This run uses the IHP SG13G2 PDK with a modified .lib file. The gates' delay, capacitance and power values were changed, so the results differ from those of the original IHP SG13G2. The other PDK files (.lef, .gds, wire RC) are unchanged.

**config.mk**
```make
export PLATFORM = ihp-sg13g2
export DESIGN_NAME = io_irq_ctrl
export DESIGN_NICKNAME = d
export VERILOG_FILES = /design/src/rtl/io_pkg.sv /design/src/rtl/io_edge_det.sv /design/src/rtl/io_irq_ctrl.sv
export SDC_FILE = /design/constraint.sdc
export NUM_CORES = 1
export LEC_CHECK = 0
export BUFFER_PORTS_ARGS = -buffer_cell sg13g2_buf_2
export CELL_PAD_IN_SITES_DETAIL_PLACEMENT = 2
export CELL_PAD_IN_SITES_GLOBAL_PLACEMENT = 2
export CORE_UTILIZATION = 33
export DETAILED_ROUTE_END_ITERATION = 10
export GPL_TIMING_DRIVEN = 0
export LIB_FILES = /design/modified/sg13g2_stdcell_typ_1p20V_25C.lib
export PLACE_DENSITY = 0.9
export SYNTH_ARGS = -nofsm -noshare
export SYNTH_HDL_FRONTEND = slang
export SYNTH_SLANG_ARGS = --single-unit
```
**constraint.sdc**
```tcl
create_clock -name ACLK -period 1.9 [get_ports ACLK]
set_clock_uncertainty 0.05 [all_clocks]
set_input_delay 0 -clock ACLK [delete_from_list [all_inputs] [get_ports ACLK]]
set_output_delay 0 -clock ACLK [all_outputs]
set_load 0.01 [all_outputs]
```
**src/rtl/io_pkg.sv**
```systemverilog
// Shared definitions for the zed_io switch/button block: default source widths
// and the interrupt-line FSM encoding.
package io_pkg;

  localparam int SW_W_DEF  = 8;
  localparam int BTN_W_DEF = 5;

  typedef enum logic [1:0] {
    ST_IDLE   = 2'b00,
    ST_ASSERT = 2'b01,
    ST_GAP    = 2'b10
  } irq_state_e;

endpackage

```
**src/rtl/io_edge_det.sv**
```systemverilog
// Rising/falling edge detector for a vector of synchronous levels. Edges are
// suppressed until the history register has been primed after reset.
module io_edge_det #(
  parameter int W = 8
) (
  input  logic         ACLK,
  input  logic         ARESETn,
  input  logic [W-1:0] d,
  input  logic         primed,
  output logic [W-1:0] rise,
  output logic [W-1:0] fall
);

  logic [W-1:0] prev;

  always_ff @(posedge ACLK or negedge ARESETn) begin
    if (!ARESETn) begin
      prev <= '0;
    end else begin
      prev <= d;
    end
  end

  // prev holds reset zeros until the first clock; gating on primed hides that.
  assign rise = primed ? (d & ~prev) : '0;
  assign fall = primed ? (~d & prev) : '0;

endmodule

```
**src/rtl/io_irq_ctrl.sv**
```systemverilog
// Switch/button interrupt controller: edge-triggered pending bits, a software
// test interrupt and a level IRQ with a guaranteed low gap after each service.
module io_irq_ctrl
  import io_pkg::*;
#(
  parameter int SW_W    = SW_W_DEF,
  parameter int BTN_W   = BTN_W_DEF,
  parameter int IRQ_GAP = 4
) (
  input  logic             ACLK,
  input  logic             ARESETn,
  input  logic [SW_W-1:0]  switch,
  input  logic [BTN_W-1:0] button,
  input  logic [SW_W-1:0]  int_switch_ena,
  input  logic [SW_W-1:0]  int_switch_clr,
  input  logic [BTN_W-1:0] int_button_ena,
  input  logic [BTN_W-1:0] int_button_clr,
  input  logic [BTN_W-1:0] button_posedge,
  input  logic [BTN_W-1:0] button_negedge,
  input  logic             invoke_int_test,
  output logic [SW_W-1:0]  int_switch_sts,
  output logic [BTN_W-1:0] int_button_sts,
  output logic             irq
);

  localparam int CNT_W = $clog2(IRQ_GAP + 1);

  logic             primed;
  logic [SW_W-1:0]  sw_rise, sw_fall, sw_evt;
  logic [BTN_W-1:0] btn_rise, btn_fall, btn_evt;
  logic [SW_W-1:0]  sw_pend, sw_pend_nxt;
  logic [BTN_W-1:0] btn_pend, btn_pend_nxt;
  logic             test_pend, test_pend_nxt;
  logic             active;
  irq_state_e       state, state_nxt;
  logic [CNT_W-1:0] gap_cnt, gap_cnt_nxt;

  io_edge_det #(.W(SW_W)) u_sw_edge (
    .ACLK    (ACLK),
    .ARESETn (ARESETn),
    .d       (switch),
    .primed  (primed),
    .rise    (sw_rise),
    .fall    (sw_fall)
  );

  io_edge_det #(.W(BTN_W)) u_btn_edge (
    .ACLK    (ACLK),
    .ARESETn (ARESETn),
    .d       (button),
    .primed  (primed),
    .rise    (btn_rise),
    .fall    (btn_fall)
  );

  assign sw_evt  = sw_rise | sw_fall;
  assign btn_evt = (btn_rise & button_posedge) | (btn_fall & button_negedge);

  // Set terms are OR-ed in after the clear so an event coinciding with a clear survives.
  always_comb begin
    sw_pend_nxt   = (sw_pend & ~int_switch_clr) | (sw_evt & int_switch_ena);
    btn_pend_nxt  = (btn_pend & ~int_button_clr) | (btn_evt & int_button_ena);
    test_pend_nxt = test_pend;
    if (|int_switch_clr || |int_button_clr) begin
      test_pend_nxt = 1'b0;
    end
    if (invoke_int_test) begin
      test_pend_nxt = 1'b1;
    end
  end

  assign active = (|(sw_pend & int_switch_ena)) | (|(btn_pend & int_button_ena)) | test_pend;

  always_comb begin
    state_nxt   = state;
    gap_cnt_nxt = gap_cnt;
    unique case (state)
      ST_IDLE: begin
        if (active) begin
          state_nxt = ST_ASSERT;
        end
      end
      ST_ASSERT: begin
        if (!active) begin
          state_nxt   = ST_GAP;
          gap_cnt_nxt = CNT_W'(IRQ_GAP - 1);
        end
      end
      ST_GAP: begin
        if (gap_cnt == '0) begin
          state_nxt = active ? ST_ASSERT : ST_IDLE;
        end else begin
          gap_cnt_nxt = gap_cnt - CNT_W'(1);
        end
      end
      default: begin
        state_nxt   = ST_IDLE;
        gap_cnt_nxt = '0;
      end
    endcase
  end

  always_ff @(posedge ACLK or negedge ARESETn) begin
    if (!ARESETn) begin
      primed    <= 1'b0;
      sw_pend   <= '0;
      btn_pend  <= '0;
      test_pend <= 1'b0;
      state     <= ST_IDLE;
      gap_cnt   <= '0;
      irq       <= 1'b0;
    end else begin
      primed    <= 1'b1;
      sw_pend   <= sw_pend_nxt;
      btn_pend  <= btn_pend_nxt;
      test_pend <= test_pend_nxt;
      state     <= state_nxt;
      gap_cnt   <= gap_cnt_nxt;
      irq       <= (state_nxt == ST_ASSERT);
    end
  end

  assign int_switch_sts = sw_pend;
  assign int_button_sts = btn_pend;

endmodule
```
**ihp-sg13g2_excerpts/config.mk**
```make
# Some lines of ihp-sg13g2/config.mk
# The design's config.mk overrides what is set with ?=.
export DONT_USE_CELLS += \
sg13g2_lgcp_1 \
sg13g2_sighold \
sg13g2_slgcp_1 \
sg13g2_dfrbp_2
export CORE_MARGIN ?= 17.5
export PLACE_DENSITY ?= 0.65
export MIN_ROUTING_LAYER    ?= Metal2
export MAX_ROUTING_LAYER    ?= Metal5
```
**ihp-sg13g2_excerpts/tech.lef**
```lef
# Some lines of ihp-sg13g2/lef/sg13g2_tech.lef
LAYER Metal2
  TYPE ROUTING ;
  DIRECTION VERTICAL ;
  PITCH 0.48 ;
  WIDTH 0.20 ;
END Metal2
LAYER Metal3
  TYPE ROUTING ;
  DIRECTION HORIZONTAL ;
  PITCH 0.42 ;
  WIDTH 0.20 ;
END Metal3
LAYER Metal4
  TYPE ROUTING ;
  DIRECTION VERTICAL ;
  PITCH 0.48 ;
  WIDTH 0.20 ;
END Metal4
LAYER Metal5
  TYPE ROUTING ;
  DIRECTION HORIZONTAL ;
  PITCH 0.42 ;
  WIDTH 0.20 ;
END Metal5
# Some lines of ihp-sg13g2/lef/sg13g2_stdcell.lef
SITE CoreSite
  CLASS CORE ;
  SIZE 0.48 BY 3.78 ;
END CoreSite
```
**ihp-sg13g2_excerpts/setRC.tcl**
```tcl
# Some lines of ihp-sg13g2/setRC.tcl
# Resistance in kohm and capacitance in pF, per um of wire. Final timing uses extracted values instead.
set_layer_rc -layer Metal2 -resistance 2.53519E-03 -capacitance 1.69121E-04
set_layer_rc -layer Metal3 -resistance 1.54329E-03 -capacitance 1.82832E-04
set_layer_rc -layer Metal4 -resistance 6.31424E-04 -capacitance 1.66454E-04
set_layer_rc -layer Metal5 -resistance 6.84051E-04 -capacitance 8.57431E-05
set_wire_rc -signal -resistance 2.07259E-03 -capacitance 1.73072E-04
set_wire_rc -clock -resistance 2.48603E-03 -capacitance 1.44812E-04
```
**ihp-sg13g2_excerpts/modified/cells.lib**
```liberty
/* modified .lib (not the original values) */
/* An excerpt, not the whole library; the values are the modified ones that the flow read. It holds,
   for a selection of cell families, the type with the most instances after synthesis of run 1. It
   also covers part of the worst setup path after synthesis of run 1. Delay tables are given for
   some arcs of that path, cut to the rows and columns near its slews and loads. Of an arc's
   conditions, only those that set its delay on the path are kept. Further tables are examples, with
   their first few index points only. Everything else is left out. */
/* /design/modified/sg13g2_stdcell_typ_1p20V_25C.lib (modified) */
library (sg13g2_stdcell_typ_1p20V_25C) {
  delay_model : table_lookup;
  capacitive_load_unit (1,pf);
  leakage_power_unit : "1pW";
  time_unit : "1ns";
  voltage_unit : "1V";
  nom_voltage : 1.2;
  power_lut_template (POWER_7x7ds1) {
    variable_1 : input_transition_time;
    variable_2 : total_output_net_capacitance;
  }
  lu_table_template (TIMING_DELAY_7x7ds1) {
    variable_1 : input_net_transition;
    variable_2 : total_output_net_capacitance;
  }
  power_lut_template (passive_POWER_7x1ds1) {
    variable_1 : input_transition_time;
  }
  cell (sg13g2_a21o_1) {
    area : 12.7008;
    pin (X) {
      direction : "output";
      function : "((A1*A2)+B1)";
      max_capacitance : 0.3;
      timing () {
        related_pin : "A1";
        timing_sense : positive_unate;
        timing_type : combinational;
        when : "!B1";
        cell_fall (TIMING_DELAY_7x7ds1) {
          index_1 ("0.0966, 0.174");
          index_2 ("0.001, 0.0234");
          values ( \
            "0.107284, 0.163882", \
            "0.124963, 0.183111" \
          );
        }
      }
    }
    pin (A1) {
      direction : "input";
      capacitance : 0.00290781;
    }
    pin (A2) {
      direction : "input";
      capacitance : 0.00300385;
    }
    pin (B1) {
      direction : "input";
      capacitance : 0.00281584;
    }
  }
  cell (sg13g2_a22oi_1) {
    area : 10.8486;
    cell_leakage_power : 74.9871;
    pin (Y) {
      direction : "output";
      function : "!((A1*A2)+(B1*B2))";
      max_capacitance : 0.3;
      timing () {
        related_pin : "B1";
        timing_sense : negative_unate;
        timing_type : combinational;
        when : "(A1 * !A2)";
        cell_rise (TIMING_DELAY_7x7ds1) {
          index_1 ("0.0186, 0.0966");
          index_2 ("0.001, 0.0234, 0.039");
          values ( \
            "0.0501707, 0.166571, 0.245948", \
            "0.0770824, 0.1982, 0.277822" \
          );
        }
      }
    }
    pin (A1) {
      direction : "input";
      capacitance : 0.00332086;
    }
    pin (A2) {
      direction : "input";
      capacitance : 0.00331239;
    }
    pin (B1) {
      direction : "input";
      capacitance : 0.00325052;
    }
    pin (B2) {
      direction : "input";
      capacitance : 0.00322647;
    }
  }
  cell (sg13g2_and2_1) {
    area : 9.072;
    cell_leakage_power : 94.9509;
    pin (X) {
      direction : "output";
      function : "(A*B)";
      max_capacitance : 0.3;
    }
    pin (A) {
      direction : "input";
      capacitance : 0.00274596;
    }
    pin (B) {
      direction : "input";
      capacitance : 0.00273901;
    }
  }
  cell (sg13g2_and4_1) {
    area : 14.5152;
    pin (X) {
      direction : "output";
      function : "(A*B*C*D)";
      max_capacitance : 0.3;
      timing () {
        related_pin : "D";
        timing_sense : positive_unate;
        timing_type : combinational;
        cell_rise (TIMING_DELAY_7x7ds1) {
          index_1 ("0.0186, 0.0966");
          index_2 ("0.001, 0.0234");
          values ( \
            "0.0865948, 0.137959", \
            "0.103924, 0.155526" \
          );
        }
      }
    }
    pin (A) {
      direction : "input";
      capacitance : 0.00255935;
    }
    pin (B) {
      direction : "input";
      capacitance : 0.00269545;
    }
    pin (C) {
      direction : "input";
      capacitance : 0.00269049;
    }
    pin (D) {
      direction : "input";
      capacitance : 0.00269908;
    }
  }
  cell (sg13g2_buf_1) {
    area : 7.2576;
    cell_leakage_power : 84.9441;
    pin (X) {
      direction : "output";
      function : "A";
      max_capacitance : 0.3;
      timing () {
        related_pin : "A";
        timing_sense : positive_unate;
        timing_type : combinational;
        cell_rise (TIMING_DELAY_7x7ds1) {
          index_1 ("0.0186, 0.0966");
          index_2 ("0.001, 0.0234, 0.039");
          values ( \
            "0.0442338, 0.10263, 0.141413", \
            "0.0738471, 0.132813, 0.171659" \
          );
        }
      }
    }
    pin (A) {
      direction : "input";
      capacitance : 0.00282924;
    }
  }
  cell (sg13g2_dfrbpq_1) {
    area : 48.9888;
    cell_leakage_power : 285.889;
    pin (Q) {
      direction : "output";
      function : "IQ";
      max_capacitance : 0.3;
      timing () {
        related_pin : "CLK";
        timing_sense : non_unate;
        timing_type : rising_edge;
        cell_fall (TIMING_DELAY_7x7ds1) {
          index_1 ("0.0186, 0.0966");
          index_2 ("0.001, 0.0234");
          values ( \
            "0.100285, 0.135927", \
            "0.124731, 0.160454" \
          );
        }
      }
    }
    pin (CLK) {
      direction : "input";
      capacitance : 0.0025758;
      internal_power () {
        rise_power (passive_POWER_7x1ds1) {
          index_1 ("0.0186, 0.0966, 0.174");
          values ( \
            "0.00961072, 0.00927463, 0.0092976" \
          );
        }
      }
    }
    pin (D) {
      direction : "input";
      capacitance : 0.00132025;
    }
    pin (RESET_B) {
      direction : "input";
      capacitance : 0.00473059;
    }
    ff (IQ,IQN) {
      clear : "RESET_B'";
      clocked_on : "CLK";
      next_state : "D";
    }
  }
  cell (sg13g2_inv_1) {
    area : 5.4432;
    cell_leakage_power : 62.3732;
    pin (Y) {
      direction : "output";
      function : "!(A)";
      max_capacitance : 0.3;
      timing () {
        related_pin : "A";
        timing_sense : negative_unate;
        timing_type : combinational;
        cell_rise (TIMING_DELAY_7x7ds1) {
          index_1 ("0.0186, 0.0966, 0.174");
          index_2 ("0.001, 0.0234, 0.039");
          values ( \
            "0.0185082, 0.0764072, 0.115323", \
            "0.0358501, 0.114641, 0.155108", \
            "0.0445134, 0.144927, 0.190113" \
          );
        }
      }
    }
    pin (A) {
      direction : "input";
      capacitance : 0.0031542;
    }
  }
  cell (sg13g2_mux2_1) {
    area : 18.144;
    cell_leakage_power : 241.412;
    pin (X) {
      direction : "output";
      function : "(!S*A0)+(S*A1)";
      max_capacitance : 0.3;
      timing () {
        related_pin : "A0";
        timing_sense : positive_unate;
        timing_type : combinational;
        cell_rise (TIMING_DELAY_7x7ds1) {
          index_1 ("0.0186, 0.0966, 0.174");
          index_2 ("0.001, 0.0234");
          values ( \
            "0.0855388, 0.162", \
            "0.12399, 0.200812", \
            "0.150155, 0.227944" \
          );
        }
      }
    }
    pin (A0) {
      direction : "input";
      capacitance : 0.00289177;
    }
    pin (A1) {
      direction : "input";
      capacitance : 0.00299999;
    }
    pin (S) {
      direction : "input";
      capacitance : 0.00525232;
    }
  }
  cell (sg13g2_nand3_1) {
    area : 9.072;
    cell_leakage_power : 88.0566;
    pin (Y) {
      direction : "output";
      function : "!(A*B*C)";
      max_capacitance : 0.3;
      internal_power () {
        related_pin : "C";
        rise_power (POWER_7x7ds1) {
          index_1 ("0.0186, 0.0966");
          index_2 ("0.001, 0.0234, 0.039");
          values ( \
            "0.00174628, 0.00175513, 0.00172571", \
            "0.00158863, 0.00167591, 0.0016716" \
          );
        }
      }
    }
    pin (A) {
      direction : "input";
      capacitance : 0.00316775;
    }
    pin (B) {
      direction : "input";
      capacitance : 0.00331044;
    }
    pin (C) {
      direction : "input";
      capacitance : 0.00327709;
    }
  }
  cell (sg13g2_nand4_1) {
    area : 10.8864;
    pin (Y) {
      direction : "output";
      function : "!(A*B*C*D)";
      max_capacitance : 0.3;
      timing () {
        related_pin : "A";
        timing_sense : negative_unate;
        timing_type : combinational;
        cell_fall (TIMING_DELAY_7x7ds1) {
          index_1 ("0.0186, 0.0966");
          index_2 ("0.001, 0.0234");
          values ( \
            "0.047428, 0.196054", \
            "0.0691256, 0.223686" \
          );
        }
      }
    }
    pin (A) {
      direction : "input";
      capacitance : 0.00315813;
    }
    pin (B) {
      direction : "input";
      capacitance : 0.00331137;
    }
    pin (C) {
      direction : "input";
      capacitance : 0.00333198;
    }
    pin (D) {
      direction : "input";
      capacitance : 0.00329927;
    }
  }
  cell (sg13g2_nor4_1) {
    area : 10.8864;
    cell_leakage_power : 98.7642;
    pin (Y) {
      direction : "output";
      function : "!(A+B+C+D)";
      max_capacitance : 0.3;
      timing () {
        related_pin : "A";
        timing_sense : negative_unate;
        timing_type : combinational;
        cell_rise (TIMING_DELAY_7x7ds1) {
          index_1 ("0.0186, 0.0966");
          index_2 ("0.001, 0.0234, 0.039");
          values ( \
            "0.132092, 0.436166, 0.645206", \
            "0.160924, 0.465887, 0.675456" \
          );
        }
      }
    }
    pin (A) {
      direction : "input";
      capacitance : 0.00379317;
    }
    pin (B) {
      direction : "input";
      capacitance : 0.00381381;
    }
    pin (C) {
      direction : "input";
      capacitance : 0.00377486;
    }
    pin (D) {
      direction : "input";
      capacitance : 0.00359739;
    }
  }
  cell (sg13g2_o21ai_1) {
    area : 9.072;
    cell_leakage_power : 139.304;
    pin (Y) {
      direction : "output";
      function : "!((A1+A2)*B1)";
      max_capacitance : 0.3;
      timing () {
        related_pin : "A1";
        timing_sense : negative_unate;
        timing_type : combinational;
        cell_rise (TIMING_DELAY_7x7ds1) {
          index_1 ("0.0186, 0.0966, 0.174");
          index_2 ("0.001, 0.0234");
          values ( \
            "0.0481259, 0.161011", \
            "0.0686508, 0.184343", \
            "0.0819965, 0.204311" \
          );
        }
      }
      internal_power () {
        related_pin : "B1";
        rise_power (POWER_7x7ds1) {
          index_1 ("0.0186, 0.0966, 0.174");
          index_2 ("0.001, 0.0234, 0.039");
          values ( \
            "0.00108747, 0.00141724, 0.00141235", \
            "0.000988987, 0.00126568, 0.00129071", \
            "0.0010842, 0.0011728, 0.00126035" \
          );
        }
      }
    }
    pin (A1) {
      direction : "input";
      capacitance : 0.00320297;
    }
    pin (A2) {
      direction : "input";
      capacitance : 0.00317357;
    }
    pin (B1) {
      direction : "input";
      capacitance : 0.00304915;
    }
  }
  cell (sg13g2_or2_1) {
    area : 9.072;
    cell_leakage_power : 68.937;
    pin (X) {
      direction : "output";
      function : "(A+B)";
      max_capacitance : 0.3;
      timing () {
        related_pin : "A";
        timing_sense : positive_unate;
        timing_type : combinational;
        cell_rise (TIMING_DELAY_7x7ds1) {
          index_1 ("0.0186, 0.0966");
          index_2 ("0.001, 0.0234, 0.039");
          values ( \
            "0.0450934, 0.0978728, 0.132619", \
            "0.0748243, 0.128022, 0.162811" \
          );
        }
      }
    }
    pin (A) {
      direction : "input";
      capacitance : 0.00249344;
    }
    pin (B) {
      direction : "input";
      capacitance : 0.00232009;
    }
  }
  cell (sg13g2_tiehi) {
    area : 7.2576;
    cell_leakage_power : 35.4203;
    pin (L_HI) {
      direction : "output";
      function : "1";
    }
  }
  cell (sg13g2_xor2_1) {
    area : 14.5152;
    cell_leakage_power : 151.55;
    pin (X) {
      direction : "output";
      function : "(A^B)";
      max_capacitance : 0.3;
      timing () {
        related_pin : "A";
        timing_sense : non_unate;
        timing_type : combinational;
        cell_rise (TIMING_DELAY_7x7ds1) {
          index_1 ("0.0186, 0.0966, 0.174");
          index_2 ("0.001, 0.0234");
          values ( \
            "0.0352357, 0.1144", \
            "0.0524038, 0.13426", \
            "0.06291, 0.150978" \
          );
        }
      }
    }
    pin (A) {
      direction : "input";
      capacitance : 0.00603253;
    }
    pin (B) {
      direction : "input";
      capacitance : 0.00539239;
    }
  }
}
```
Results with the modified .lib:
* Use of the excerpt's cells after synthesis of run 1 *
cells by type
  cell type                     number  total area (um2)
  dfrbpq_1                      33      1616.6
  o21ai_1                       23      208.7
  inv_1                         16      87.1
  nand3_1                       13      117.9
  xor2_1                        8       116.1
  a22oi_1                       7       75.9
  nor4_1                        3       32.7
  nand4_1                       2       21.8
  and2_1                        2       18.1
  mux2_1                        1       18.1
  and4_1                        1       14.5
  a21o_1                        1       12.7
  or2_1                         1       9.1
  buf_1                         1       7.3
  tiehi                         1       7.3
  types not in the excerpt (7)  20      185.1
  all cells                     133     2549.0

* Worst setup path after synthesis of run 1, arc by arc *
OpenSTA, ideal clock, no wires.

start of the path
  kind = flip-flop to flip-flop
  clock arrival at the launching flip-flop = 0.0000 ns

arcs
  cell type  arc       edges         input slew (ns)  load (pF)  cell delay (ns)  arrival at the output (ns)
  dfrbpq_1   CLK -> Q  rise -> fall  0.0000           0.0162     0.1186           0.1186
  a22oi_1    B1 -> Y   fall -> rise  0.0378           0.0028     0.0660           0.1846
  and4_1     D -> X    rise -> rise  0.0583           0.0032     0.1004           0.2851
  nand4_1    A -> Y    rise -> fall  0.0247           0.0150     0.1424           0.4274
  a21o_1     A1 -> X   fall -> fall  0.1647           0.0013     0.1237           0.5511

at the end point
  arrival = 0.5511 ns
  required time = 1.7731 ns
  slack = 1.2220 ns

Results with the modified .lib:
==> metrics, run 1 <==
fin util=55.3%; syn avg cell area=19.2 um2; Clock Latency Late Sink=0.21 ns; Cells after Synth=133; Hold Path Class=in2reg; Crit path required time=1.98 ns; number of DRC markers in iteration 0=89; Antenna Nets Post-Route=0; I/O pin count=66; synthesized cell area=2550 um2; endpoint class of the critical path=register; Starting Density=35.1%; Tmin final=1.08 ns; Die X=123 um; # Taps=0; maximum vdd drop=3.20 mV; kind of critical path=reg2reg; cts repair resizes=0; WL/cell=37.7 um; Ys Warns=1; post-synthesis register bit count=33; slowest cell on the critical path=dlygate4sd3_1; die area=15100 um2; drt drc=0; Hold WS=0.0582 ns; most frequent CP cell=buf_1; Total Power=0.00153 W; Area after DPL=3180 um2; number of global-route vias before repair=1781; Clk pin slew, worst setup/hold paths=0.04 ns; hpwl dp=5410 um; Final Cell Area=4020 um2; max cap viols=0; Slew Limit Fails=0; clk sinks=33; status=finished clean; RSZ-0062 raised after global routing=false; register area share after synthesis=63.4%; Peak Freq=929 MHz; worst-margin pin slew=0.322 ns; Fillers=436; routed vias/inst=5.99; IO Port Bufs=65; CTS Root Cell=buf_4; FP Rows=22; CP cell instances=buf_1 -> buf_1 -> nand3_1 -> o21ai_1 -> dlygate4sd3_1; Vias=1558; Die Span Y=123 um; final setup vio count=0; crit path DAT=1.15 ns; worst-path fanout max=8; CP Depth=5; Layout Nets=307; drt total wl=9790 um; Final Hold Viols=0; crit-path max cell delay=0.34 ns; power per cell area=381 nW/um2; RD Place Congestion=0.576; gr ovfl total=0; total track usage=9.21%; htree depth=3; Mapped Nets=185; Top Family by Delay on Critical Path=buffers and inverters; clock buffer depth=2; Num CTS Buffers=9; Bufs and invs on worst path=3; Hold Path Stages=4; CP Launch Type=register; FF-to-FF path depth=5; max-fanout violation count=0; Area Growth Syn to Fin=57.6%; first-pass GRT wire length=14600 um; drt pass-1 iters=4; core area=7260 um2; clock tree from TritonCTS=built; Synth cell types=22; largest net degree at the start of global routing=9; Leakage=150 nW; Setup TNS=0 ns; initial antenna violation count=0; share of layout cells above drive strength 1=28.5%; ant diodes=0; Slew HR=87.2%; Final Cycle Share=56.6%
placed cells by master, fill, tap and decap left out, types with 2 or more instances in the layout:
cell type	Yosys	final
a21oi_1	2	2
a22oi_1	7	7
and2_1	2	2
buf_1	1	14
buf_2	0	65
buf_4	0	9
dfrbpq_1	33	33
dlygate4sd3_1	0	40
inv_1	16	16
nand2_1	5	5
nand2b_1	3	3
nand3_1	13	13
nand3b_1	5	5
nand4_1	2	2
nor2_1	3	3
nor4_1	3	3
o21ai_1	23	23
xor2_1	8	8
per-stage QoR:
stage | setup WS, ns | std cells
floorplan | 1.22 | 133
CTS | 0.866 | 260
detailed placement | 1.06 | 204
global route | 0.757 | 260
finish | 0.824 | 260
global placement | 1.10 | 198
sequential cells by signal, summed over array words and instances (netlist names):
register and cells:
int_switch_sts 8, u_sw_edge.prev 8, int_button_sts 5, u_btn_edge.prev 5, gap_cnt 3, irq 1, primed 1, state 1
test_pend 1
what timing repair did:
item	in CTS	in global routing
endpoints found under the hold margin	27	0
setup buffers	0	0
hold buffers	40	0
synthesized netlist by cell type, drive strengths merged:
| cell type | n | area, um2 |
|---|---|---|
| nor4 | 3 | 32.7 |
| or2 | 1 | 9.07 |
| mux2 | 1 | 18.1 |
| o21ai | 23 | 209 |
| nand4 | 2 | 21.8 |
| nand3 | 13 | 118 |
| nand2 | 5 | 36.3 |
| nor3 | 1 | 9.07 |
| a21o | 1 | 12.7 |
| buf | 1 | 7.26 |
| inv | 16 | 87.1 |
| and2 | 2 | 18.1 |
| nand2b | 3 | 27.2 |
| nand3b | 5 | 63.5 |
| nor2b | 1 | 9.07 |
| a22oi | 7 | 75.9 |
| nor2 | 3 | 21.8 |
| and4 | 1 | 14.5 |
| dfrbpq | 33 | 1620 |
| xor2 | 8 | 116 |
| a21oi | 2 | 18.1 |
| tiehi | 1 | 7.26 |
layout make-up:
class / count / area [um2] / area share (%)
Multi-Input combinational cell: 82 / 831 / 20.7
Timing Repair Buffer: 111 / 1290 / 32.0
Clock buffer: 16 / 181 / 4.52
Tie cell: 1 / 7.26 / 0.181
Inverter: 16 / 87.1 / 2.17
Sequential cell: 33 / 1620 / 40.2
Buffer: 1 / 7.26 / 0.181
per-layer routing:
| layer | routed length [um] | GRT usage [%] | up-vias |
|---|---|---|---|
| Metal1 | - | - | 736 |
| Metal2 | 5400 | 24.1 | 787 |
| Metal3 | 4160 | 13.8 | 35 |
| Metal4 | 241 | 0.307 | 0 |
| Metal5 | 0 | 0 | - |
path summary, 6_finish.rpt:
kind                                   startpoint                end  slack, ns
worst max-delay path                       primed  int_button_sts[0]       0.82
worst max register to register             primed  int_button_sts[0]       0.82
max in group asynchronous                 ARESETn             primed       1.17
worst min register to register         gap_cnt[2]         gap_cnt[2]       0.21
min in group asynchronous                 ARESETn                irq       0.07
worst min-delay path            int_button_ena[3]         gap_cnt[0]       0.06
power by group:
part           switching, W  total [W]  internal [W]
Combinational      0.000132   0.000242      0.000110
Sequential        0.0000471   0.000928      0.000881
Clock              0.000199   0.000362      0.000164
Total              0.000378    0.00153       0.00115
worst reg2reg max path, delay by kind of cell, from the launching register on:
kind                   cells  stage delay, ns
and+or+nand+nor            1            0.12
DFF                        1            0.14
buffers and inverters      3            0.64
AOI/OAI and AO/OA          1            0.05
kinds of logic after synthesis:
group	synth area share [%]
compound gates	12.4
xor+xnor	4.56
buf+inv	3.70
flops	63.4
mux	0.712
other cells	0.285
simple gates	14.9
Power figures use the tool's default switching activity.
==> inputs of run 2 (changes only) <==
CORE_UTILIZATION = 30   (was 33)
PLACE_DENSITY = 0.83   (was 0.9)
clock period = 1.1 ns   (was 1.9 ns; I/O delays follow)
Results with the modified .lib:
==> metrics, run 2 (synthesis gave the netlist of run 1 again) <==
worst setup path endpoint=test_pend; Final Cycle Share=95.5%; power per cell area=638 nW/um2 (+67%); Peak Freq=952 MHz; final setup vio count=0 (unchanged); gr ovfl total=0 (unchanged); initial antenna violation count=0 (unchanged); Bufs and invs on worst path=3 (unchanged); endpoint class of the critical path=register; CP cell instances=dlygate4sd3_1 -> buf_2 -> nor4_1 -> nand4_1 -> nand2b_1 -> dlygate4sd3_1; Setup WS pre-CTS=0.264 ns (-0.796 ns); crit path DAT=1.13 ns (-0.02 ns); Die Span Y=127 um (+3.5%); commonest non-fill, non-tap cell in the layout=buf_2; Final Hold Viols=0 (unchanged); Crit path required time=1.18 ns (-0.80 ns); CP Depth=6 (+1); clock buffer depth=2 (unchanged); Antenna Nets Post-Route=0 (unchanged); Top Layer Used=Metal4; Tmin final=1.05 ns; htree depth=3 (unchanged); Layout Nets=308 (+0.33%); CTS Root Cell=buf_4; max cap viols=0 (unchanged); drt total wl=8820 um (-9.9%); Slew HR=90.1% (+2.9 points); Leakage=187 nW (+25%); number of global-route vias before repair=1709 (-4.0%); largest net degree at the start of global routing=9 (unchanged); Starting Density=30.7% (-4.4 points); Total Power=0.00258 W (+69%); most frequent cells in the layout=66 x buf_2, 41 x dlygate4sd3_1, 33 x dfrbpq_1; drt pass-1 iters=4 (unchanged); hpwl dp=5460 um (+0.81%); total track usage=7.87% (-1.3 points); clk sinks=33 (unchanged); status=finished clean; RSZ-0062 raised after global routing=false; Slew Limit Fails=0 (unchanged); share of layout cells above drive strength 1=29.1% (+0.66 points); max-fanout violation count=0 (unchanged); most frequent CP cell=dlygate4sd3_1; Num CTS Buffers=9 (unchanged); WL Metal2=4970 um (-7.9%); routed vias/inst=5.70 (-4.9%); kind of critical path=in2reg; reg-to-reg slack, setup=0.08 ns (-0.74 ns); postcts setup bufs=0 (unchanged); Die X=127 um (+3.5%); Vias=1487 (-4.6%); CP Launch Type=input port; fin util=48.6% (-6.6 points); Clock Latency Late Sink=0.20 ns (about the same); # Taps=0 (unchanged); routed wl Metal3=3490 um (-16%); Worst Setup SP=int_button_clr[2]; slowest cell on the critical path=dlygate4sd3_1; Area after DPL=3180 um2 (unchanged); I/O pin count=66 (unchanged); Area Growth Syn to Fin=58.7%; Final Cell Area=4050 um2 (+0.72%); maximum vdd drop=6.24 mV (+95%); RD Place Congestion=0.564 (-2.0%); Final WS setup=0.0499 ns (-0.774 ns); Top Family by Delay on Critical Path=buffers and inverters; first-pass GRT wire length=13000 um (-11%); worst-path fanout max=2 (-6); reg2reg start=primed; ant diodes=0 (unchanged); Clk pin slew, worst setup/hold paths=0.04 ns (about the same); clock tree from TritonCTS=built; FP Rows=24 (+9.1%); number of DRC markers in iteration 0=91 (+2.2%); RR Endpoint=int_switch_sts[6]; Metal4 wire length=365 um (+51%); crit-path max cell delay=0.33 ns (about the same); IO Port Bufs=65 (unchanged); Hold Path Class=in2reg; die area=16200 um2 (+7.1%); drt drc=0 (unchanged); FF-to-FF path depth=5 (unchanged); Setup TNS=0 ns (unchanged); worst-margin pin slew=0.249 ns (-0.0735 ns); WL/cell=33.8 um (-10%); core area=8320 um2 (+14%)
==> run 2: changes by cell type in the layout (fill, tap and decap cells not counted) <==
| cell | change |
|---|---|
| buf_1 | -1 |
| buf_2 | +1 |
| dlygate4sd3_1 | +1 |
| nor4_1 | -1 |
| nor4_2 | +1 |
==> run 2: repair_timing <==
action                                  4_1_cts  5_1_grt
resized for setup                             0        2
endpoints found under the setup margin        0        9
hold endpoints to repair                     27        0
hold buffers                                 41        0
==> run 2: area by class of cell <==
type                            instances  area [um2]
Buffer                                  1        7.26
Fill cell                             525        4270
Tie cell                                1        7.26
Multi-Input combinational cell         82         842
Timing Repair Buffer                  112        1300
Sequential cell                        33        1620
Inverter                               16        87.1
Clock buffer                           16         181
==> run 2: metrics by stage <==
step,hold WS (ns),instances
2_1_floorplan,-0.0291,133
4_1_cts,0.00675,261
6_report,0.0220,261
3_3_place_gp,0.0320,198
3_5_place_dp,0.0320,204
5_1_grt,0.0317,261
==> run 2: routing by layer <==
| layer | global-route usage, % | vias up |
|---|---|---|
| Metal3 | 11.4 | 35 |
| Metal5 | 0 | - |
| Metal1 | - | 739 |
| Metal4 | 1.10 | 0 |
| Metal2 | 20.2 | 713 |
==> run 2: worst min path at each step <==
stage	slack, ns	from	end	depth (start not counted)
final	0.02	int_switch_ena[3]	state[1]	4
after global routing	0.03	int_button_ena[3]	state[1]	4
after CTS	0.007	int_switch_ena[3]	state[1]	4
after floorplan	-0.03	button[0]	u_btn_edge.prev[0]	0
after detailed placement	0.03	switch[1]	u_sw_edge.prev[1]	1
after global placement	0.03	switch[3]	u_sw_edge.prev[3]	1
==> run 2: where the power goes <==
part	switching, W	internal [W]
Clock	0.000321	0.000282
Combinational	0.000197	0.000192
Sequential	0.0000696	0.00152
==> run 2: tightest hold or removal path, delay by kind of cell <==
kind,cells,cell delay (ns)
AO/OA/AOI/OAI,2,0.10
AND/OR/NAND/NOR,1,0.09
buffers and inverters,1,0.05
==> inputs of run 3 (changes only) <==
MAX_ROUTING_LAYER = Metal4   (was default)
Results with the modified .lib:
==> metrics, run 3 (synthesis gave the netlist of run 1 again) <==
status=finished clean; worst-margin pin slew=0.244 ns (-0.00450 ns); number of global-route vias before repair=1722 (+0.76%); final setup vio count=0 (unchanged); I/O pin count=66 (unchanged); drt drc=0 (unchanged); FF-to-FF path depth=5 (unchanged); fin util=48.6% (unchanged); largest net degree at the start of global routing=9 (unchanged); CP Depth=6 (unchanged); gr ovfl total=0 (unchanged); Area Growth Syn to Fin=58.7% (unchanged); commonest non-fill, non-tap cell in the layout=buf_2; routed wl Metal3=3460 um (-0.86%); Tmin final=1.06 ns (+0.0137 ns); Final Hold Viols=0 (unchanged); power per cell area=637 nW/um2 (-0.16%); htree depth=3 (unchanged); number of DRC markers in iteration 0=114 (+25%); clk sinks=33 (unchanged); Bufs and invs on worst path=3 (unchanged); Worst Setup SP=int_switch_clr[4]; most frequent CP cell=dlygate4sd3_1; CTS Root Cell=buf_4; RD Place Congestion=0.706 (+25%); non-filler cells, final=261 (unchanged); FP Rows=24 (unchanged); Final Cycle Share=96.7% (+1.2 points); Clock Latency Late Sink=0.20 ns (about the same); worst-path fanout max=2 (unchanged); Hold Path Stages=4 (unchanged); Num CTS Buffers=9 (unchanged); RSZ-0062 raised after global routing=false; first-pass GRT wire length=13100 um (+0.71%); Hold Path Class=in2reg; Leakage=187 nW (unchanged); Die X=127 um (unchanged); postcts setup bufs=0 (unchanged); crit path DAT=1.14 ns (about the same); slowest cell on the critical path=dlygate4sd3_1; Fillers=525 (unchanged); endpoint class of the critical path=register; share of layout cells above drive strength 1=29.1% (unchanged); hpwl dp=5460 um (unchanged); crit-path max cell delay=0.33 ns (about the same); ant diodes=0 (unchanged); routed vias/inst=5.70 (unchanged); WL Metal2=4900 um (-1.4%); reg2reg start=primed; drt total wl=8780 um (-0.44%); clock tree from TritonCTS=built; IO Port Bufs=65 (unchanged); initial antenna violation count=0 (unchanged); Crit path required time=1.18 ns (about the same); CP Launch Type=input port; Metal4 wire length=427 um (+17%); CP cell instances=dlygate4sd3_1 -> buf_2 -> nor4_1 -> nand4_1 -> nand2b_1 -> dlygate4sd3_1; max-fanout violation count=0 (unchanged); Layout Nets=308 (unchanged); Clk pin slew, worst setup/hold paths=0.04 ns (about the same); kind of critical path=in2reg; max cap viols=0 (unchanged); drt pass-1 iters=4 (unchanged); Hold WS=0.0231 ns (+0.00110 ns); core area=8320 um2 (unchanged); Starting Density=30.7% (unchanged); placed instance count=204 (unchanged); Slew Limit Fails=0 (unchanged); Vias=1487 (unchanged); die area=16200 um2 (unchanged); Top Family by Delay on Critical Path=buffers and inverters; maximum vdd drop=6.22 mV (-0.29%); Peak Freq=940 MHz (-1.3%); Antenna Nets Post-Route=0 (unchanged); # Taps=0 (unchanged); Die Span Y=127 um (unchanged); Setup TNS=0 ns (unchanged); WL/cell=33.7 um (-0.44%); HP Start=int_switch_ena[3]; most frequent cells in the layout=66 x buf_2, 41 x dlygate4sd3_1, 33 x dfrbpq_1; total track usage=11.0% (+3.1 points); Slew HR=90.3% (+0.18 points); clock buffer depth=2 (unchanged)
==> run 3: worst paths after layout <==
check,slack (ns),end
max in group asynchronous,0.45,u_sw_edge.prev[5]
worst min-delay path,0.02,state[1]
worst min register to register,0.20,gap_cnt[1]
worst max-delay path,0.04,test_pend
min in group asynchronous,0.04,u_sw_edge.prev[1]
worst max register to register,0.10,int_switch_sts[6]
==> run 3: worst reg2reg max path, stage by stage (launching register included) <==
cell,delay [ns]
dfrbpq_1,0.14
buf_1,0.11
buf_2,0.15
nand3_1,0.11
o21ai_1,0.05
dlygate4sd3_1,0.33
==> run 3: metrics by stage <==
step                      instance area [um2]  worst slack, ns  total power [W]
final                                    4050           0.0362          0.00258
after global routing                     4050           0.0112          0.00271
after CTS                                4030           0.0483          0.00257
after detailed placement                 3180            0.264          0.00188
after global placement                   3140            0.286          0.00187
after floorplan                          2550            0.422          0.00171
==> run 3: area by class of cell <==
| type | instances | area, um2 | share of cell area (%) |
|---|---|---|---|
| Inverter | 16 | 87.1 | 2.15 |
| Timing Repair Buffer | 112 | 1300 | 32.2 |
| Clock buffer | 16 | 181 | 4.48 |
| Sequential cell | 33 | 1620 | 40.0 |
| Buffer | 1 | 7.26 | 0.179 |
| Multi-Input combinational cell | 82 | 842 | 20.8 |
| Tie cell | 1 | 7.26 | 0.179 |
==> run 3: routing by layer <==
metal / global-route usage [%] / vias up / share of wire (%)
Metal1: - / 738 / -
Metal4: 1.10 / 0 / 4.9
Metal5: - / - / 0
Metal3: 11.4 / 52 / 39
Metal2: 20.4 / 697 / 56
==> run 3: what timing repair did <==
item / 4_1_cts / 5_1_grt
hold endpoints to repair: 27 / 0
hold buffers: 41 / 0
setup endpoints to repair: 0 / 9
gates resized for setup: 0 / 2
==> run 3: power breakdown <==
part           internal, W  switching, W  total [W]
logic             0.000192      0.000196   0.000387
registers          0.00152     0.0000693    0.00159
clock network     0.000282      0.000318   0.000600
